### src/rtl/activity_pkg.sv
// activity_pkg: shared FSM states, BPM multiplier helper and output saturation limits for activity_sensor_sampler
package activity_pkg;
  typedef enum logic [1:0] {IDLE, WARMUP, RUN} state_t;
  localparam logic [7:0] HR_MAX = 8'd255;
  localparam logic [1:0] SPS_MAX = 2'd3;
  function automatic int bpm_mult(input int hr_bins);
    return 60 / hr_bins;
  endfunction
endpackage

### src/rtl/pulse_edge_sync.sv
// pulse_edge_sync: 2-flop synchronizer plus rising-edge detector (clk, rst async active-low, pulse raw in, rise one-cycle event)
module pulse_edge_sync (
  input  logic clk,
  input  logic rst,
  input  logic pulse,
  output logic rise
);
  logic [2:0] sr;
  always_ff @(posedge clk or negedge rst)
    if (!rst) sr <= '0;
    else sr <= {sr[1:0], pulse};
  assign rise = sr[1] & ~sr[2];
endmodule

### src/rtl/activity_sensor_sampler.sv
// activity_sensor_sampler: per-second heart-rate/steps sampler (clk, rst async active-low, enable, beat_in, step_in -> hr_out, sps_out, valid_out, sensor_fault)
module activity_sensor_sampler
  import activity_pkg::*;
#(
  parameter int SEC_CYCLES = 100,
  parameter int HR_BINS    = 6,
  parameter int BIN_W      = 4
) (
  input  logic       clk,
  input  logic       rst,
  input  logic       enable,
  input  logic       beat_in,
  input  logic       step_in,
  output logic [7:0] hr_out,
  output logic [1:0] sps_out,
  output logic       valid_out,
  output logic       sensor_fault
);
  localparam int SUM_W  = $clog2(HR_BINS * (2 ** BIN_W - 1) + 1);
  localparam int TICK_W = $clog2(SEC_CYCLES + 1);
  localparam int FILL_W = $clog2(HR_BINS + 1);
  localparam int MULT   = bpm_mult(HR_BINS);
  localparam logic [BIN_W-1:0] BIN_MAX = '1;
  state_t                       state;
  logic [TICK_W-1:0]            tick;
  logic [FILL_W-1:0]            filled;
  logic [BIN_W-1:0]             cur, cur_nx;
  logic [3:0]                   steps, steps_nx;
  logic [HR_BINS-1:0][BIN_W-1:0] hist;
  logic [SUM_W-1:0]             sum, sum_nx;
  logic [31:0]                  prod;
  logic                         beat_rise, step_rise, boundary, last_fill;
  pulse_edge_sync u_beat (.clk(clk), .rst(rst), .pulse(beat_in), .rise(beat_rise));
  pulse_edge_sync u_step (.clk(clk), .rst(rst), .pulse(step_in), .rise(step_rise));
  assign boundary  = tick == TICK_W'(SEC_CYCLES - 1);
  assign last_fill = state == WARMUP && filled == FILL_W'(HR_BINS - 1);
  assign cur_nx    = cur + BIN_W'(beat_rise && cur != BIN_MAX);
  assign steps_nx  = steps + 4'(step_rise && steps != 4'hf);
  assign sum_nx    = sum + SUM_W'(cur_nx) - SUM_W'(hist[HR_BINS-1]);
  assign prod      = 32'(sum_nx) * 32'(MULT);
  always_ff @(posedge clk or negedge rst)
    if (!rst) begin
      state        <= IDLE;
      tick         <= '0;
      filled       <= '0;
      cur          <= '0;
      steps        <= '0;
      hist         <= '0;
      sum          <= '0;
      hr_out       <= '0;
      sps_out      <= '0;
      valid_out    <= 1'b0;
      sensor_fault <= 1'b0;
    end else begin
      valid_out <= 1'b0;
      if (state == IDLE || !enable) begin
        state  <= enable ? WARMUP : IDLE;
        tick   <= '0;
        filled <= '0;
        cur    <= '0;
        steps  <= '0;
        hist   <= '0;
        sum    <= '0;
      end else begin
        tick  <= boundary ? '0 : tick + TICK_W'(1);
        cur   <= boundary ? '0 : cur_nx;
        steps <= boundary ? '0 : steps_nx;
        if (boundary) begin
          hist <= {hist[HR_BINS-2:0], cur_nx};
          sum  <= sum_nx;
          if (state == WARMUP) filled <= filled + FILL_W'(1);
          if (last_fill) state <= RUN;
          if (state == RUN || last_fill) begin
            hr_out       <= prod > 32'(HR_MAX) ? HR_MAX : prod[7:0];
            sps_out      <= steps_nx > 4'(SPS_MAX) ? SPS_MAX : steps_nx[1:0];
            valid_out    <= 1'b1;
            sensor_fault <= sum_nx == '0;
          end
        end
      end
    end
endmodule

### config.mk
export PLATFORM = asap7
export DESIGN_NAME = activity_sensor_sampler
export DESIGN_NICKNAME = d
export VERILOG_FILES = /design/src/rtl/activity_pkg.sv /design/src/rtl/pulse_edge_sync.sv /design/src/rtl/activity_sensor_sampler.sv
export SDC_FILE = /design/constraint.sdc
export NUM_CORES = 1
export LEC_CHECK = 0
export BUFFER_PORTS_ARGS = -buffer_cell BUFx2_ASAP7_75t_R
export CAP_MARGIN = 25
export CORE_ASPECT_RATIO = 1.5
export CORE_UTILIZATION = 48
export CORNER = BC
export DETAILED_ROUTE_END_ITERATION = 6
export PLACE_DENSITY = 0.81
export SYNTH_ARGS = -nofsm -noshare
export SYNTH_HDL_FRONTEND = slang
export SYNTH_HIERARCHICAL = 1
export SYNTH_MINIMUM_KEEP_SIZE = 0
export SYNTH_SLANG_ARGS = --single-unit
### constraint.sdc
# times in ps, capacitances in fF
create_clock -name clk -period 460 [get_ports clk]
set_input_delay 0 -clock clk [delete_from_list [all_inputs] [get_ports clk]]
set_output_delay 0 -clock clk [all_outputs]
set_load 5 [all_outputs]
==> results of run 1 <==
-- layout by cell type (no fill, tap or decap), types with 12 or more instances in the layout --
| master | count |
|---|---|
| DFFASRHQNx1 | 69 |
| TIEHIx1 | 69 |
| INVx1 | 52 |
| NAND2x1 | 41 |
| BUFx2 | 35 |
| OA211x2 | 31 |
| BUFx3 | 19 |
| NOR2x1 | 14 |
| OA21x2 | 13 |
| OR3x1 | 12 |
| XNOR2x2 | 12 |
-- what timing repair did --
item / in CTS / in global routing
setup buffers: 3 / 6
hold buffers: 14 / 5
setup endpoints to repair: 7 / 7
endpoints found under the hold margin: 8 / 29
pin swaps: 7 / 8
-- path summary, 6_finish.rpt --
| check | startpoint | end | slack (ps) | cells past startpoint |
|---|---|---|---|---|
| worst max-delay path | u_beat/sr[1] | hr_out[6] | -6 | 22 |
| min in group asynchronous | rst | state[0] | 6 | 6 |
| worst min-delay path | enable | filled[2] | 5 | 5 |
| worst max register to register | u_beat/sr[1] | hr_out[6] | -6 | 22 |
| max in group asynchronous | rst | hist[14] | 425 | 6 |
| worst min register to register | u_beat/sr[0] | u_beat/sr[1] | 31 | 1 |
-- critical path, delay by kind of cell (launching register included) --
kind,cells,cell delay (ps)
compound gates,3,44
xor+xnor,5,119
fa+ha+maj,4,107
buf+inv,4,56
flops,1,49
simple gates,6,83
-- synthesized netlist by cell type --
| cell | n |
|---|---|
| XNOR2x1 | 3 |
| OA211x2 | 31 |
| BUFx2 | 13 |
| OR4x1 | 4 |
| AOI21x1 | 5 |
| OR2x2 | 2 |
| XNOR2x2 | 12 |
| OAI21x1 | 5 |
| AND4x1 | 7 |
| XOR2x2 | 2 |
| BUFx3 | 2 |
| AND2x2 | 7 |
| MAJx2 | 3 |
| OR4x2 | 1 |
| OR5x1 | 3 |
| OR3x1 | 12 |
| AO22x2 | 1 |
| AND3x1 | 9 |
| OR2x4 | 1 |
| NAND2x1 | 42 |
| AND5x1 | 1 |
| DFFASRHQNx1 | 69 |
| AO21x1 | 6 |
| AOI211x1 | 2 |
| FAx1 | 6 |
| AND2x4 | 3 |
| NAND3x2 | 1 |
| OAI22x1 | 1 |
| INVx1 | 52 |
| NOR2x1 | 14 |
| INVx2 | 1 |
| OA21x2 | 13 |
| NOR3x1 | 1 |
| TIEHIx1 | 3 |
| INVx4 | 2 |
| BUFx6f | 1 |
| OA22x2 | 5 |
-- flip-flops by register name, summed over array words and instances (netlist names), 2 cells and up --
name       flops
cur            4
steps          4
sps_out        2
state          2
tick           7
sum            7
filled         3
hist          24
u_beat/sr      3
hr_out         8
u_step/sr      3
-- kinds of logic after synthesis --
group / synth area share
adder cells (fa/ha/maj): 0.0307
other: 0.00249
XOR/XNOR: 0.0526
AO/OA/AOI/OAI: 0.152
buffers and inverters: 0.0717
AND/OR/NAND/NOR: 0.194
flip-flops: 0.496
-- through the flow --
stage	power [mW]	hold slack (ps)	TNS, ps
floorplan	0.157	-16.9	-47.9
global placement	0.163	1.04	-2.69
detailed placement	0.164	1.14	-83.7
CTS	0.323	0.182	0
global route	0.335	3.14	-125
finish	0.325	5.42	-29.5
-- layer usage --
layer | GRT usage | wire, um
M6 | 0 | 0
M3 | 0.151 | 470
M5 | 0.0248 | 21
M7 | 0 | 0
M4 | 0.0171 | 57
M2 | 0.143 | 286
-- area by class of cell --
type	count	area share
clock inverters	6	0.00829
well taps	94	0.0433
tie cells	69	0.0477
inverters	55	0.0396
multi-input cells	203	0.358
repair buffers	55	0.0716
flip-flops and latches	69	0.413
clock buffers	10	0.0182
-- power by group through the flow --
stage | clock (mW) | combinational [mW] | sequential (mW)
floorplan | 0 | 0.0189 | 0.138
global placement | 0 | 0.0251 | 0.138
detailed placement | 0 | 0.0254 | 0.138
CTS | 0.161 | 0.0281 | 0.134
global route | 0.168 | 0.0333 | 0.134
finish | 0.159 | 0.0314 | 0.134
==> results_dict.tcl, run 1 <==
set metrics [dict create \
    status "finished with violations" \
    violations "setup timing" \
    critPathRequiredTime_ps 503 \
    die_y_um 14.8 \
    end_kind "flip-flop" \
    worst_setup_path_start_kind "flip-flop" \
    max-slew-margin-rel 0.592 \
    power.switching_mw 0.111 \
    p_seq_frac 0.413 \
    root_buffer "BUFx4" \
    place_congestion 0.561 \
    power_per_cell_area_mw_per_mm2 5130 \
    cts_buffer_depth 2 \
    dp.cells 516 \
    io_pins 17 \
    layout-drive-gt1-share 0.336 \
    drc 0 \
    hold_viol_final 0 \
    clkPwrFrac 0.490 \
    area_delta_synth_final_pct 20.2 \
    synth_cell_types 37 \
    clk_latency_ps 47 \
    pre_cts_ws_ps -13.1 \
    layout_min_cycle_time_ps 466 \
    worst_pin_slew_ps 131 \
    grt_pass1_vias 3229 \
    wl_per_cell_um 1.49 \
    grt_pass1_wl_um 1430 \
    multiInputGateArea_um2 22.7 \
    fmax_mhz 2150 \
    cts_tree "built" \
    n_antenna_cell 0 \
    path_clk_slew_ps 18 \
    setup_viol 7 \
    fp.dieW_um 10.6 \
    vias_per_cell 6.06 \
    ff_latch_area_um2 26.2 \
    num_rows 47 \
    grt_overflow 0 \
    ant_nets 0 \
    post_cts_resized 0 \
    p_leak_nw 32.3 \
    drt-initial-drc-count 136 \
    cpMostUsedCell "FAx1" \
    nets 473 \
    hold_path_class "input pin to flip-flop" \
    synth_top_cells_by_area "DFFASRHQNx1 (50%), NAND2x1 (7.0%), OA211x2 (6.9%)" \
    max-vdd-ir-drop_v 0.00142 \
    dr.pass1.iters 4 \
    vias 3401 \
    design_area_um2 63.3 \
    finalClockSkew_ps 3.21 \
    dieArea_um2 157 \
    postSynthAreaPerCell_um2 0.152 \
    clock_sinks 69 \
    p_sw_frac 0.342 \
    start_util 0.490 \
    rsz0062_at_grt "true" \
    max_cap_violations 0 \
    cp.arrival_ps 508 \
    crit_path_max_incr_delay_ps 49 \
    syn_area_um2 52.7 \
    dpl.hpwl_um 550 \
    fill_cells 532 \
    drv_slew 0 \
    synth_cells 346 \
    worst-path-max-fanout 3 \
    crit_type "flip-flop to flip-flop" \
    cts-buffers-inserted 9 \
    portBuffers 16 \
    grt_max_degree 70 \
    synth_top_area_frac 0.496 \
    cp_slowest_cell "DFFASRHQNx1" \
    final_cells 561 \
    ys_seq_area_frac 0.496 \
    grt.total_usage 0.0692 \
    ys_ff_latch 69 \
    synth_top_area_cell "DFFASRHQNx1" \
    setup_ws_ps -5.60 \
    h-tree-depth 3 \
    combPwrFrac 0.097 \
    core_um2 108 \
    yosysWarnings 34 \
    placed_area_um2 59.2 \
    post-route-period-util 1.01 \
    cp_cell_sequence "INVx4, AND2x4, NAND2x2, NOR2x1, OA21x2, AOI21x1, FAx1, INVx1, FAx1, INVx1, FAx1, XNOR2x1, XNOR2x1, XNOR2x2, NOR2x1, NAND2x1, FAx1, BUFx3, XNOR2x2, XNOR2x2, OR5x1, OA21x2" \
    drt-total-wl_um 836 \
    p_int_mw 0.214 \
    post-route-util 0.589 \
]
(Power assumes the default switching activity.)
==> inputs of run 2 (changes only) <==
--- a/config.mk
+++ b/config.mk
@@ -7,7 +7,7 @@
 export LEC_CHECK = 0
 export BUFFER_PORTS_ARGS = -buffer_cell BUFx2_ASAP7_75t_R
 export CAP_MARGIN = 25
-export CORE_ASPECT_RATIO = 1.5
+export CORE_ASPECT_RATIO = 1.1
 export CORE_UTILIZATION = 48
 export CORNER = BC
 export DETAILED_ROUTE_END_ITERATION = 6
==> run 2 against run 1 <==
Compared with the run above:
- the flow now finishes without violations
- register-to-register slack improved by 7 ps
- worst hold slack improved by 0.45 ps
- sequential share of layout area decreased by 0.10 points
- clock skew increased by 0.068 ps
- die area decreased by 0.52%
- largest power group unchanged
- wire length decreased by 0.72%
==> results_dict.tcl, run 2 (synthesis gave the netlist of run 1 again) <==
set metrics [dict create \
    status "completed" \
    root_buffer "BUFx4" \
    power_per_cell_area_mw_per_mm2 5330 \
    worst-path-max-fanout 6 \
    setup_viol 0 \
    dieArea_um2 156 \
    largest-register "hist" \
    hold_viol_final 0 \
    finalClockSkew_ps 3.28 \
    grt_overflow 0 \
    final_cell_mix "DFFASRHQNx1 (69), TIEHIx1 (69), INVx1 (52), NAND2x1 (41), BUFx2 (35)" \
    dpl.hpwl_um 534 \
    core_um2 107 \
    hold_path_class "input pin to flip-flop" \
    cts_buffer_depth 2 \
    grt.total_usage 0.0669 \
    critPathRequiredTime_ps 503 \
    layout_min_cycle_time_ps 458 \
    post-route-util 0.592 \
    grt_max_degree 70 \
    grt_pass1_wl_um 1390 \
    worst_setup_path_start_kind "flip-flop" \
    end_kind "flip-flop" \
    dr.pass1.iters 4 \
    top_regs "hist: 24 flops, hr_out: 8 flops" \
    cp.arrival_ps 501 \
    fmax_mhz 2180 \
    rsz0062_at_grt "true" \
    drc 0 \
    ant_nets 0 \
    layout-drive-gt1-share 0.339 \
    post_cts_resized 0 \
    nets 475 \
    vias_per_cell 6.34 \
    grt_pass1_vias 3138 \
    fill_cells 501 \
    area_delta_synth_final_pct 20.5 \
    h-tree-depth 3 \
    n_antenna_cell 0 \
    setup_tns_ps 0 \
    crit_type "flip-flop to flip-flop" \
    clock_sinks 69 \
    die_y_um 13.0 \
    portBuffers 16 \
    path_clk_slew_ps 17 \
    drv_slew 0 \
    cts_tree "built" \
    fp.dieW_um 12.0 \
    p_leak_nw 32.9 \
    largest_reg_flops 24 \
    vias 3478 \
    place_congestion 0.535 \
    drt-total-wl_um 830 \
    num_rows 40 \
    max-vdd-ir-drop_v 0.00241 \
    io_pins 17 \
    post-route-period-util 0.996 \
    max-slew-margin-rel 0.607 \
    wl_per_cell_um 1.51 \
    start_util 0.491 \
    clk_latency_ps 47 \
    worst_pin_slew_ps 126 \
    drt-initial-drc-count 84 \
    max_cap_violations 0 \
    cts-buffers-inserted 9 \
]
run 2: cell count changes in the layout (fill, tap and decap cells not counted), sizes merged:
| cell | before | now |
|---|---|---|
| INV | 61 | 59 |
| BUF | 65 | 68 |
| CKINVDC | 0 | 1 |
run 2: layout make-up:
class | instances | area (um2) | share of cell area
flip-flops and latches | 69 | 26.2 | 0.412
multi-input cells | 203 | 22.7 | 0.357
repair buffers | 57 | 4.71 | 0.0742
tie cells | 69 | 3.02 | 0.0475
inverters | 55 | 2.51 | 0.0395
well taps | 80 | 2.33 | 0.0367
clock buffers | 11 | 1.39 | 0.0218
clock inverters | 5 | 0.685 | 0.0108
run 2: stage by stage:
| stage | std cells | total power [mW] | area, um2 | setup WS, ps | hold slack (ps) |
|---|---|---|---|---|---|
| after floorplan | 412 | 0.157 | 55.6 | -7.49 | -16.9 |
| after global placement | 504 | 0.163 | 58.9 | 3.63 | 1.03 |
| after detailed placement | 504 | 0.164 | 58.9 | -4.49 | 1.13 |
| after CTS | 537 | 0.338 | 62.3 | 3.60 | 1.13 |
| after global routing | 549 | 0.349 | 63.5 | -11.5 | 5.09 |
| final | 549 | 0.339 | 63.5 | 1.64 | 5.87 |
run 2: worst paths after layout:
path                           endpoint         start  cells past startpoint  slack [ps]
min in group asynchronous     hr_out[5]           rst                      6           6
max reg2reg                   hr_out[1]  u_beat/sr[1]                     20           2
min reg2reg                u_step/sr[1]  u_step/sr[0]                      1          29
max                           hr_out[1]  u_beat/sr[1]                     20           2
min                           filled[2]        enable                      5           6
max in group asynchronous  u_step/sr[0]           rst                      6         423
run 2: worst max-delay path, cell delays in order, from the launching register on:
cell	delay, ps
DFFASRHQNx1	49
INVx4	8
AND2x4	16
NAND2x2	7
BUFx3	16
OR4x1	26
OA21x2	17
FAx1	45
INVx1	19
FAx1	26
XNOR2x1	23
XNOR2x1	20
XNOR2x2	24
NOR2x1	9
NAND2x1	13
FAx1	22
OA21x2	21
AND4x1	13
AO22x2	19
OR4x2	37
OA22x2	21
run 2: metal layers:
metal  GRT usage  wire (um)  up-vias
M7             0          0        -
M6             0          0        0
M5        0.0206         16        0
M4        0.0184         66       17
M3         0.140        434      178
M2         0.148        313     1995
M1             -          -     1288
run 2: timing repair:
item                       in CTS  in global routing
hold buffers                   14                  5
hold endpoints to repair        8                 26
setup endpoints to repair       7                  7
pin swaps                       2                  1
cloned                          0                  0
setup buffers                   3                  6
run 2: where the power goes:
group / total [mW] / switching (mW) / internal, mW
sequential: 0.134 / 0.00152 / 0.132
clock: 0.174 / 0.0897 / 0.0839
combinational: 0.0310 / 0.0197 / 0.0113
==> inputs of run 3 (changes only) <==
--- a/config.mk
+++ b/config.mk
@@ -8,10 +8,10 @@
 export BUFFER_PORTS_ARGS = -buffer_cell BUFx2_ASAP7_75t_R
 export CAP_MARGIN = 25
 export CORE_ASPECT_RATIO = 1.1
-export CORE_UTILIZATION = 48
+export CORE_UTILIZATION = 55
 export CORNER = BC
 export DETAILED_ROUTE_END_ITERATION = 6
-export PLACE_DENSITY = 0.81
+export PLACE_DENSITY = 0.89
 export SYNTH_ARGS = -nofsm -noshare
 export SYNTH_HDL_FRONTEND = slang
 export SYNTH_HIERARCHICAL = 1
==> run 3 against run 2 <==
Compared with the run above:
- the run now ends with setup timing unresolved
- global-route usage rose by 1.3 points
- worst hold slack got worse by 5.1 ps
- via count fell by 0.40%
- sequential cell count did not move
- highest routed layer unchanged
- wire length rose by 2.9%
- largest power group unchanged
- worst setup slack got worse by 6.4 ps
==> results_dict.tcl, run 3 (synthesis gave the netlist of run 1 again) <==
set metrics [dict create \
    cts_tree "built" \
    post-route-period-util 1.01 \
    grt.total_usage 0.0795 \
    ff_latch_area_um2 26.2 \
    m2_length_um 284 \
    multiInputGateArea_um2 22.7 \
    num_rows 37 \
    setup_ws_ps -4.71 \
    power_per_cell_area_mw_per_mm2 4970 \
    worst_pin_slew_ps 117 \
    start_util 0.568 \
    combPwrFrac 0.100 \
    place_congestion 0.534 \
    critPathRequiredTime_ps 502 \
    layout_min_cycle_time_ps 465 \
    worst_setup_path_start_kind "flip-flop" \
    worst-path-max-fanout 6 \
    setup_viol 6 \
    nets 473 \
    clock_sinks 69 \
    hold_ws_ps 0.802 \
    fp.dieW_um 11.3 \
    p_seq_frac 0.429 \
    largest-register "hist" \
    path_clk_slew_ps 27 \
    root_buffer "BUFx2" \
    status "finished with violations" \
    power.switching_mw 0.104 \
    hold_viol_final 0 \
    pre_cts_ws_ps -9.08 \
    p_sw_frac 0.335 \
    wl_m3_um 468 \
    drt-initial-drc-count 85 \
    cp.arrival_ps 507 \
    io_pins 17 \
    dieArea_um2 139 \
    clkPwrFrac 0.471 \
    cts_buffer_depth 2 \
    crit_type "flip-flop to flip-flop" \
    dr.pass1.iters 4 \
    vias 3464 \
    n_antenna_cell 0 \
    cts-buffers-inserted 9 \
    grt_pass1_wl_um 1440 \
    top_regs "hist: 24 flops, hr_out: 8 flops" \
    hold_path_class "input pin to async pin" \
    h-tree-depth 3 \
    drt-total-wl_um 854 \
    drc 0 \
    p_int_mw 0.207 \
    end_kind "flip-flop" \
    max-slew-margin-rel 0.635 \
    rsz0062_at_grt "true" \
    ant_nets 0 \
    max_cap_violations 0 \
    grt_pass1_vias 3176 \
    largest_reg_flops 24 \
    fill_cells 393 \
    max-vdd-ir-drop_v 0.00181 \
    wl_per_cell_um 1.58 \
    final_cell_mix "DFFASRHQNx1 (69), TIEHIx1 (69), INVx1 (52), BUFx2 (44), NAND2x1 (41)" \
    violations "setup timing" \
    p_leak_nw 32.4 \
    drv_slew 0 \
    grt_overflow 0 \
    grt_max_degree 70 \
    fmax_mhz 2150 \
    finalClockSkew_ps 5.01 \
    wl_m4_um 84 \
    layout-drive-gt1-share 0.336 \
    vias_per_cell 6.40 \
    portBuffers 16 \
    die_y_um 12.3 \
    area_delta_synth_final_pct 18.9 \
    dpl.hpwl_um 558 \
    clk_latency_ps 47 \
    core_um2 92.8 \
]
run 3: metal layers:
metal | part of all wire | track usage | vias up
M6 | 0 | 0 | 0
M3 | 0.55 | 0.169 | 205
M1 | - | - | 1283
M5 | 0.019 | 0.0216 | 0
M2 | 0.33 | 0.180 | 1959
M7 | 0 | 0 | -
M4 | 0.098 | 0.0189 | 17
run 3: final cells by class:
cell class	instances	share of cell area
clock buffer	12	0.0191
clock inverter	4	0.00535
inverter	55	0.0400
multi-input combinational	203	0.362
sequential	69	0.417
tap	74	0.0344
tie	69	0.0482
timing repair buffer	55	0.0735
run 3: worst max-delay path, stage by stage (launching register included):
cell and delay [ps]:
DFFASRHQNx1 52, INVx4 8, AND2x4 15, NAND2x2 8, BUFx6f 15, OR4x1 26
OA21x2 17, FAx1 46, INVx1 19, FAx1 25, XNOR2x1 24, XNOR2x1 20
XNOR2x2 25, NOR2x1 8, NAND2x1 16, FAx1 21, OA21x2 21, AND4x1 13
AO22x2 19, OR4x2 38, OA22x2 21
run 3: stage by stage:
| step | std cells | setup TNS, ps | utilization | power, mW | cell area, um2 |
|---|---|---|---|---|---|
| 2_1_floorplan | 412 | -47.9 | - | 0.157 | 55.6 |
| 3_3_place_gp | 496 | 0 | 0.631 | 0.163 | 58.6 |
| 3_5_place_dp | 496 | -56.8 | 0.631 | 0.163 | 58.6 |
| 4_1_cts | 533 | -2.38 | 0.665 | 0.310 | 61.7 |
| 5_1_grt | 541 | -115 | 0.675 | 0.322 | 62.7 |
| 6_report | 541 | -19.9 | 0.675 | 0.311 | 62.7 |
run 3: repair_timing:
| action | in CTS | in global routing |
|---|---|---|
| endpoints found under the setup margin | 7 | 7 |
| hold endpoints to repair | 12 | 31 |
| setup buffers | 6 | 4 |
| hold buffers | 15 | 3 |
| resized for setup | 0 | 1 |
| pin swaps | 3 | 3 |
run 3: path summary, 6_finish.rpt:
check,cells past startpoint,endpoint,from,slack [ps]
max,20,hr_out[1],u_beat/sr[1],-5
min,4,hr_out[6],rst,0.8
max reg2reg,20,hr_out[1],u_beat/sr[1],-5
min reg2reg,1,u_beat/sr[1],u_beat/sr[0],32
max in group asynchronous,5,u_step/sr[1],rst,392
min in group clk,5,state[1],enable,3
run 3: power groups by stage:
stage | Clock [mW] | Combinational (mW) | Sequential (mW)
final | 0.147 | 0.0311 | 0.134
after global routing | 0.156 | 0.0330 | 0.134
after CTS | 0.148 | 0.0286 | 0.134
after detailed placement | 0 | 0.0254 | 0.138
after global placement | 0 | 0.0252 | 0.138
after floorplan | 0 | 0.0189 | 0.138
